## src/rtl/clock_burst_scheduler.sv

```systemverilog
// clock_burst_scheduler
//
// Shares a stepped simulation clock between several requesters. A round-robin
// arbiter picks one pending request at a time. The winning burst is played out
// as single-cycle Tick pulses that gate the downstream clock-toggle logic.
// Consecutive Ticks are separated by a programmable number of idle cycles.
//
// Ports:
//   Clk        system clock, rising edge
//   Reset      synchronous active-high reset
//   Req        per-requester level request, held until that requester's Done
//   Burst_len  packed burst lengths, requester i at [i*LEN_W +: LEN_W]
//   Rate       idle cycles between Ticks, sampled at grant
//   Halt       freezes an active burst while high
//   Tick       one-cycle clock-enable pulse
//   Grant      one-hot owner of the current burst, zero when idle
//   Busy       high from grant through the Done cycle
//   Done       one-cycle pulse at burst completion
//   Remaining  ticks still to issue in the current burst
module clock_burst_scheduler #(
    parameter int N_REQ  = 4,
    parameter int LEN_W  = 16,
    parameter int RATE_W = 8
) (
    input  logic                   Clk,
    input  logic                   Reset,
    input  logic [N_REQ-1:0]       Req,
    input  logic [N_REQ*LEN_W-1:0] Burst_len,
    input  logic [RATE_W-1:0]      Rate,
    input  logic                   Halt,
    output logic                   Tick,
    output logic [N_REQ-1:0]       Grant,
    output logic                   Busy,
    output logic                   Done,
    output logic [LEN_W-1:0]       Remaining
);

    localparam int IDX_W = (N_REQ > 1) ? $clog2(N_REQ) : 1;
    localparam int CW    = IDX_W + 1;

    localparam logic [1:0] S_IDLE = 2'd0;
    localparam logic [1:0] S_TICK = 2'd1;
    localparam logic [1:0] S_GAP  = 2'd2;
    localparam logic [1:0] S_DONE = 2'd3;

    logic [1:0]        state_reg;
    logic [N_REQ-1:0]  grant_reg;
    logic [IDX_W-1:0]  idx_reg;
    logic [IDX_W-1:0]  ptr_reg;
    logic [LEN_W-1:0]  remaining_reg;
    logic [RATE_W-1:0] rate_reg;
    logic [RATE_W-1:0] gap_reg;

    // Unpack the per-requester length fields.
    logic [LEN_W-1:0] len_arr [N_REQ];

    genvar gi;
    generate
        for (gi = 0; gi < N_REQ; gi++) begin : g_len
            assign len_arr[gi] = Burst_len[gi*LEN_W +: LEN_W];
        end
    endgenerate

    // Round-robin search: scan offsets from the highest down so that the
    // smallest offset from the pointer is the last (winning) assignment.
    logic             sel_valid;
    logic [IDX_W-1:0] sel_idx;
    logic [CW-1:0]    cand;

    always_comb begin
        sel_valid = 1'b0;
        sel_idx   = '0;
        cand      = '0;
        for (int k = N_REQ - 1; k >= 0; k--) begin
            cand = {1'b0, ptr_reg} + CW'(k);
            if (cand >= CW'(N_REQ)) begin
                cand = cand - CW'(N_REQ);
            end
            if (Req[cand[IDX_W-1:0]]) begin
                sel_valid = 1'b1;
                sel_idx   = cand[IDX_W-1:0];
            end
        end
    end

    logic [LEN_W-1:0] sel_len;
    assign sel_len = len_arr[sel_idx];

    always_ff @(posedge Clk) begin
        if (Reset) begin
            state_reg     <= S_IDLE;
            grant_reg     <= '0;
            idx_reg       <= '0;
            ptr_reg       <= '0;
            remaining_reg <= '0;
            rate_reg      <= '0;
            gap_reg       <= '0;
        end else begin
            case (state_reg)
                S_IDLE: begin
                    if (sel_valid) begin
                        grant_reg     <= N_REQ'(1) << sel_idx;
                        idx_reg       <= sel_idx;
                        remaining_reg <= sel_len;
                        rate_reg      <= Rate;
                        // A zero-length burst completes without any Tick.
                        state_reg     <= (sel_len != '0) ? S_TICK : S_DONE;
                    end
                end
                S_TICK: begin
                    // A halted Tick is held high but consumed only once, on
                    // the first edge where Halt is low.
                    if (!Halt) begin
                        remaining_reg <= remaining_reg - LEN_W'(1);
                        if (remaining_reg == LEN_W'(1)) begin
                            state_reg <= S_DONE;
                        end else if (rate_reg == '0) begin
                            state_reg <= S_TICK;
                        end else begin
                            state_reg <= S_GAP;
                            gap_reg   <= rate_reg;
                        end
                    end
                end
                S_GAP: begin
                    // Leaving on count 1 yields exactly rate_reg idle cycles.
                    if (!Halt) begin
                        gap_reg <= gap_reg - RATE_W'(1);
                        if (gap_reg == RATE_W'(1)) begin
                            state_reg <= S_TICK;
                        end
                    end
                end
                default: begin
                    // S_DONE: hand priority to the requester after the winner.
                    ptr_reg       <= (idx_reg == IDX_W'(N_REQ - 1)) ? '0 : idx_reg + IDX_W'(1);
                    grant_reg     <= '0;
                    remaining_reg <= '0;
                    state_reg     <= S_IDLE;
                end
            endcase
        end
    end

    assign Tick      = (state_reg == S_TICK);
    assign Done      = (state_reg == S_DONE);
    assign Busy      = (state_reg != S_IDLE);
    assign Grant     = grant_reg;
    assign Remaining = remaining_reg;

endmodule

```

## config.mk

```make
export PLATFORM = asap7
export DESIGN_NAME = clock_burst_scheduler
export DESIGN_NICKNAME = d
export VERILOG_FILES = /design/src/rtl/clock_burst_scheduler.sv
export SDC_FILE = /design/constraint.sdc
export NUM_CORES = 1
export LEC_CHECK = 0
export BUFFER_PORTS_ARGS = -buffer_cell BUFx2_ASAP7_75t_R
export CORE_UTILIZATION = 45
export CORNER = TC
export DETAILED_ROUTE_END_ITERATION = 7
export PLACE_DENSITY_LB_ADDON = 0.08
export RECOVER_POWER = 100
export SYNTH_ARGS = -nofsm -noshare
export SYNTH_HDL_FRONTEND = slang
export SYNTH_SLANG_ARGS = --single-unit
```

## constraint.sdc

```tcl
# times in ps, capacitances in fF
create_clock -name Clk -period 540 [get_ports Clk]
set_input_delay 162 -clock Clk [delete_from_list [all_inputs] [get_ports Clk]]
set_output_delay 162 -clock Clk [all_outputs]
set_load 2 [all_outputs]
```

After elaboration in Yosys (flattened, before gate mapping). Index checks and enable logic that the tools add are counted.

$add $sub $neg: 10. Magnitude comparators: 9. Equal/unequal tests: 12. Shift-type cells: 1. Mux-type cells: 42. Bitwise operators: 3. Reduce and logical (&&, ||, !) cells: 12.

Operators with widths (number): 16-bit two-way mux (4); 16-bit case mux with 3 select lines (1); 16-bit binary-select mux with 2-bit select (1); 2-bit two-way mux (16); 8-bit two-way mux (4); 16-bit by 1-bit equality test with 1-bit output (second input constant) (1); 8-bit case mux with 2 select lines (1); 16-bit nonzero test (1); 16-bit by 1-bit subtractor with 16-bit output (second input constant) (1); 3-bit >= comparator (second input constant) (4); 2-bit by 3-bit less-than comparator with 1-bit output (second input constant) (4); 2-bit inequality test (second input constant) (6); 1-bit binary-select mux with 2-bit select (4); 8-bit by 1-bit equality test with 1-bit output (second input constant) (1); 8-bit logical NOT (1); 1-bit two-way mux (8); 4-bit case mux with 2 select lines (1); 2-bit by 1-bit subtractor with 2-bit output (second input constant) (4); 8-bit by 1-bit subtractor with 8-bit output (second input constant) (1); 2-bit by 2-bit adder with 3-bit output (second input constant) (2); 2-bit equality test (second input constant) (3); 2-bit case mux with 3 select lines (1); 5-bit AND reduction (1); 4-bit two-way mux (1); other kinds (14) (17).

Bits in registers: 42. Input bits: 79. Output and inout port bits: 23. Logic and storage cells: 96.

Longest topological paths before layout.
Word-level depth: 17. Gate-level depth with buffers: 9. Mapped depth without buffers: 9.

Worst setup path after synthesis. OpenSTA, ideal clock, no wires.

Kind: input to register. Start: in Req[0]. End: reg state_reg[1]. Library setup time: 21.2 ps. Data arrival time: 414.1 ps. Required time: 518.8 ps. Setup slack: 104.6 ps. Stages: 9. Path buffers: 1. Cells stage by stage: AND2x2 AO21x2 AOI221x1 BUFx6f AND2x2 OR3x1 AO222x2 OR3x1 AOI211x1.

Longest elaborated chain between the ends: 14. Elaborated cells between the ends (all ways): 26. Classes of those cells: eq/ne: 1; mux: 22; bitwise: 1; reduce/logical: 2.

RTL lines: from (decl) (line 27) `input logic [N_REQ-1:0] Req,`; 1-bit binary-select mux with 2-bit select (line 79) `if (Req[cand[IDX_W-1:0]]) begin`; 1-bit two-way mux (not written as such) (line 79); 2-bit two-way mux (4 in a row) (line 79); 2-bit inverter with 3-bit output (not written as such) (line 87) `assign sel_len = len_arr[sel_idx];`; 16-bit binary-select mux with 2-bit select (line 87); 16-bit two-way mux (not written as such) (2 in a row) (line 87); 16-bit nonzero test (line 107) `state_reg <= (sel_len != '0) ? S_TICK : S_DONE;`; 2-bit two-way mux (line 107); 2-bit two-way mux (line 101) `if (sel_valid) begin`; 2-bit case mux with 3 select lines (line 99) `case (state_reg)`; to (signal assigned) (line 107); to (decl) (line 46) `logic [1:0] state_reg;`.

Parallel ways exist; a longest one is shown, timed or not. The select of a mux whose other input is x is not followed. A chain may end at the register's enable or synchronous reset.

Worst setup path after layout.
Start: reg state_reg[0]. End: out Tick.

Longest elaborated chain between the ends: 1.

RTL lines: 2-bit by 1-bit equality test with 1-bit output (line 145) `assign Tick = (state_reg == S_TICK);`; to (decl) (line 31) `output logic Tick,`.

Every way passes these cells.

==> qor.yml <==
drt:
  postRouteAntennaNets: 0
  drt_iter0_markers: 122
  vias_per_cell: 7.20
  drt_pass1_iterations: 4
  wl_per_cell_um: 1.94
  post-route-drc-count: 0
  totalWireLength_mm: 1.10
  vias: 4089
cts:
  cts_buffers: 5
  cts_resized: 0
  cts.sink_count: 42
  clk_path_buf_depth: 2
  cts_tree: "built"
  postCtsSetupRepairBufs: 0
  clkTransAtPathRegs_ps: 48
  cts_hold_buf: 0
  root_buffer: "BUFx2"
  htree_levels: 2
  clk_latency_ps: 59
logic_synthesis:
  synth.area.top_cells: "DFFHQNx1 27%, AND3x1 12%, OA211x2 6.3%, AND2x2 5.9%, AO21x1 5.3%"
  syn_nets: 483
  synth.avg_cell_area_sq_um: 0.114
  synth_cell_types: 33
  ys.warnings.count: 1
  synthCells: 404
  synth_top_cell_by_area: "DFFHQNx1"
  yosysSeqAreaShare_pct: 26.6
  ys_ff_latch: 42
  netlist_area_sq_um: 46.1
  synth_top_cell_area_share_pct: 26.6
min_path:
  min_from: "Grant[3]"
  holdCritPathClass: "reg -> reg"
placed_design:
  place_area_sq_um: 54.2
  place.port_buffers: 101
  hpwl_um: 858
  routabilityCongestion: 0.573
  dp_slack_ps: 46.3
timing:
  grt_setup_unrepaired: "false"
  worst_slack_ps: 71.4
  fmax_mhz: 2130
  setup_viol: 0
  finClkSkew_ps: 6.38
  tns_ps: 0
  slew_violations: 0
  final_hold_viol_count: 0
  min_period_over_period_pct: 86.8
  relSlewSlack_pct: 33.9
  period_needed_ps: 469
  tightest_slew_ps: 212
  whs_ps: 65.1
run:
  maxCapViolCount: 0
floorplanning:
  num_io_pins: 102
  dieWidth_um: 12.1
  start_util_pct: 45.9
  die_area_sq_um: 147
  rows: 37
  core_area_sq_um: 100
  die_h_um: 12.1
layout:
  fin_nets: 572
  drive_gt1_share_pct: 41.1
  area_growth_syn_to_layout_pct: 20.9
  diodes: 0
  design_area_sq_um: 55.7
  largest_reg_flops: 16
setup_path:
  cp-end-kind: "output pin"
  cp.arrival_ps: 307
  required_ps: 378
  crit_path_max_fanout: 13
  r2r_start: "ptr_reg[1]"
  cp-start-kind: "register"
  crit_type: "reg -> out"
  startpoint: "state_reg[0]"
grt:
  overflow: 0
  grt_usage_pct: 9.07
  grt_pass1_vias: 3887
  grt_pass1_wl_mm: 1.77
  grt_max_degree: 35
outcome:
  outcome: "finished, final reports clean"
power:
  p_per_area_nw_per_um2: 9560
  peakVddDrop_mv: 3.46
  power.leakage_nw: 47.0
## kinds of logic after synthesis
| group | Yosys count | share of synthesized area, % |
|---|---|---|
| AOI/OAI and AO/OA | 110 | 27.0 |
| xor gates and xnor gates | 9 | 3.13 |
| buffers and inverters | 65 | 8.25 |
| DFF | 42 | 26.6 |
| and+or+nand+nor | 178 | 35.1 |
## cell type report
class | count | area (sq um)
tap | 74 | 2.16
timing repair buffer | 108 | 8.00
sequential | 42 | 12.2
multi-input combinational | 297 | 30.0
clock inverter | 1 | 0.321
inverter | 39 | 1.72
clock buffer | 7 | 1.24
fill | 575 | 44.6
## routing by layer
layer,up-vias,track usage [%],share of wire (%),routed length [um]
M1,1643,-,-,-
M2,2121,22.2,41,454
M3,270,15.9,43,473
M4,55,3.98,12,128
M5,0,2.67,4.2,46
M6,0,0,0,0
M7,-,0,0,0
## metrics by stage
stage               std cells  total power [mW]  util, %
CTS                       568             0.533     55.6
global route              568             0.552     55.5
floorplan                 404             0.406        -
finish                    568             0.533     55.5
global placement          560             0.453     54.0
detailed placement        560             0.453     54.0
## cells in the final DEF, fill, tap and decap left out, types with 5 or more instances in the layout
master,instances
AOI21x1,16
AND4x1,10
OA211x2,25
AO221x1,8
NOR2x1,5
AO32x1,6
AO21x1,28
BUFx2,108
XNOR2x2,9
DFFHQNx1,42
AND3x1,65
NAND2x1,26
OR4x1,17
AND2x2,31
OR3x1,18
OA21x2,15
INVx1,38
## synth_stat cells
cell       n
AND3x1    65
DFFHQNx1  42
INVx1     38
AND2x2    31
AO21x1    28
NAND2x1   26
OA211x2   25
BUFx2     21
OR3x1     18
OR4x1     17
AOI21x1   16
OA21x2    15
AND4x1    10
XNOR2x2    9
AO221x1    7
AO32x1     6
NOR2x1     5
BUFx3      3
OAI21x1    3
AND5x1     2
AO22x1     2
BUFx6f     2
NAND3x1    2
OR2x2      2
AO211x2    1
AO21x2     1
AO221x2    1
AO222x2    1
AOI211x1   1
AOI221x1   1
INVx2      1
OA22x2     1
OAI22x1    1
## worst paths after layout
kind                        to  slack (ps)  cells after the start
setup / recovery          Tick          71                      4
hold / removal        Grant[3]          65                      2
setup reg to reg  state_reg[1]         117                      8
hold reg to reg       Grant[3]          65                      2
## power breakdown
| group | internal [mW] | switching, mW | total [mW] |
|---|---|---|---|
| sequential | 0.132 | 0.0297 | 0.162 |
| clock | 0.0475 | 0.0356 | 0.0831 |
| combinational | 0.150 | 0.138 | 0.288 |
## worst max-delay path: stages, from the launching register on
cell	delay, ps
DFFHQNx1	103
INVx1	55
NAND2x1	43
INVx1	20
BUFx2	26
(Power assumes the default switching activity.)
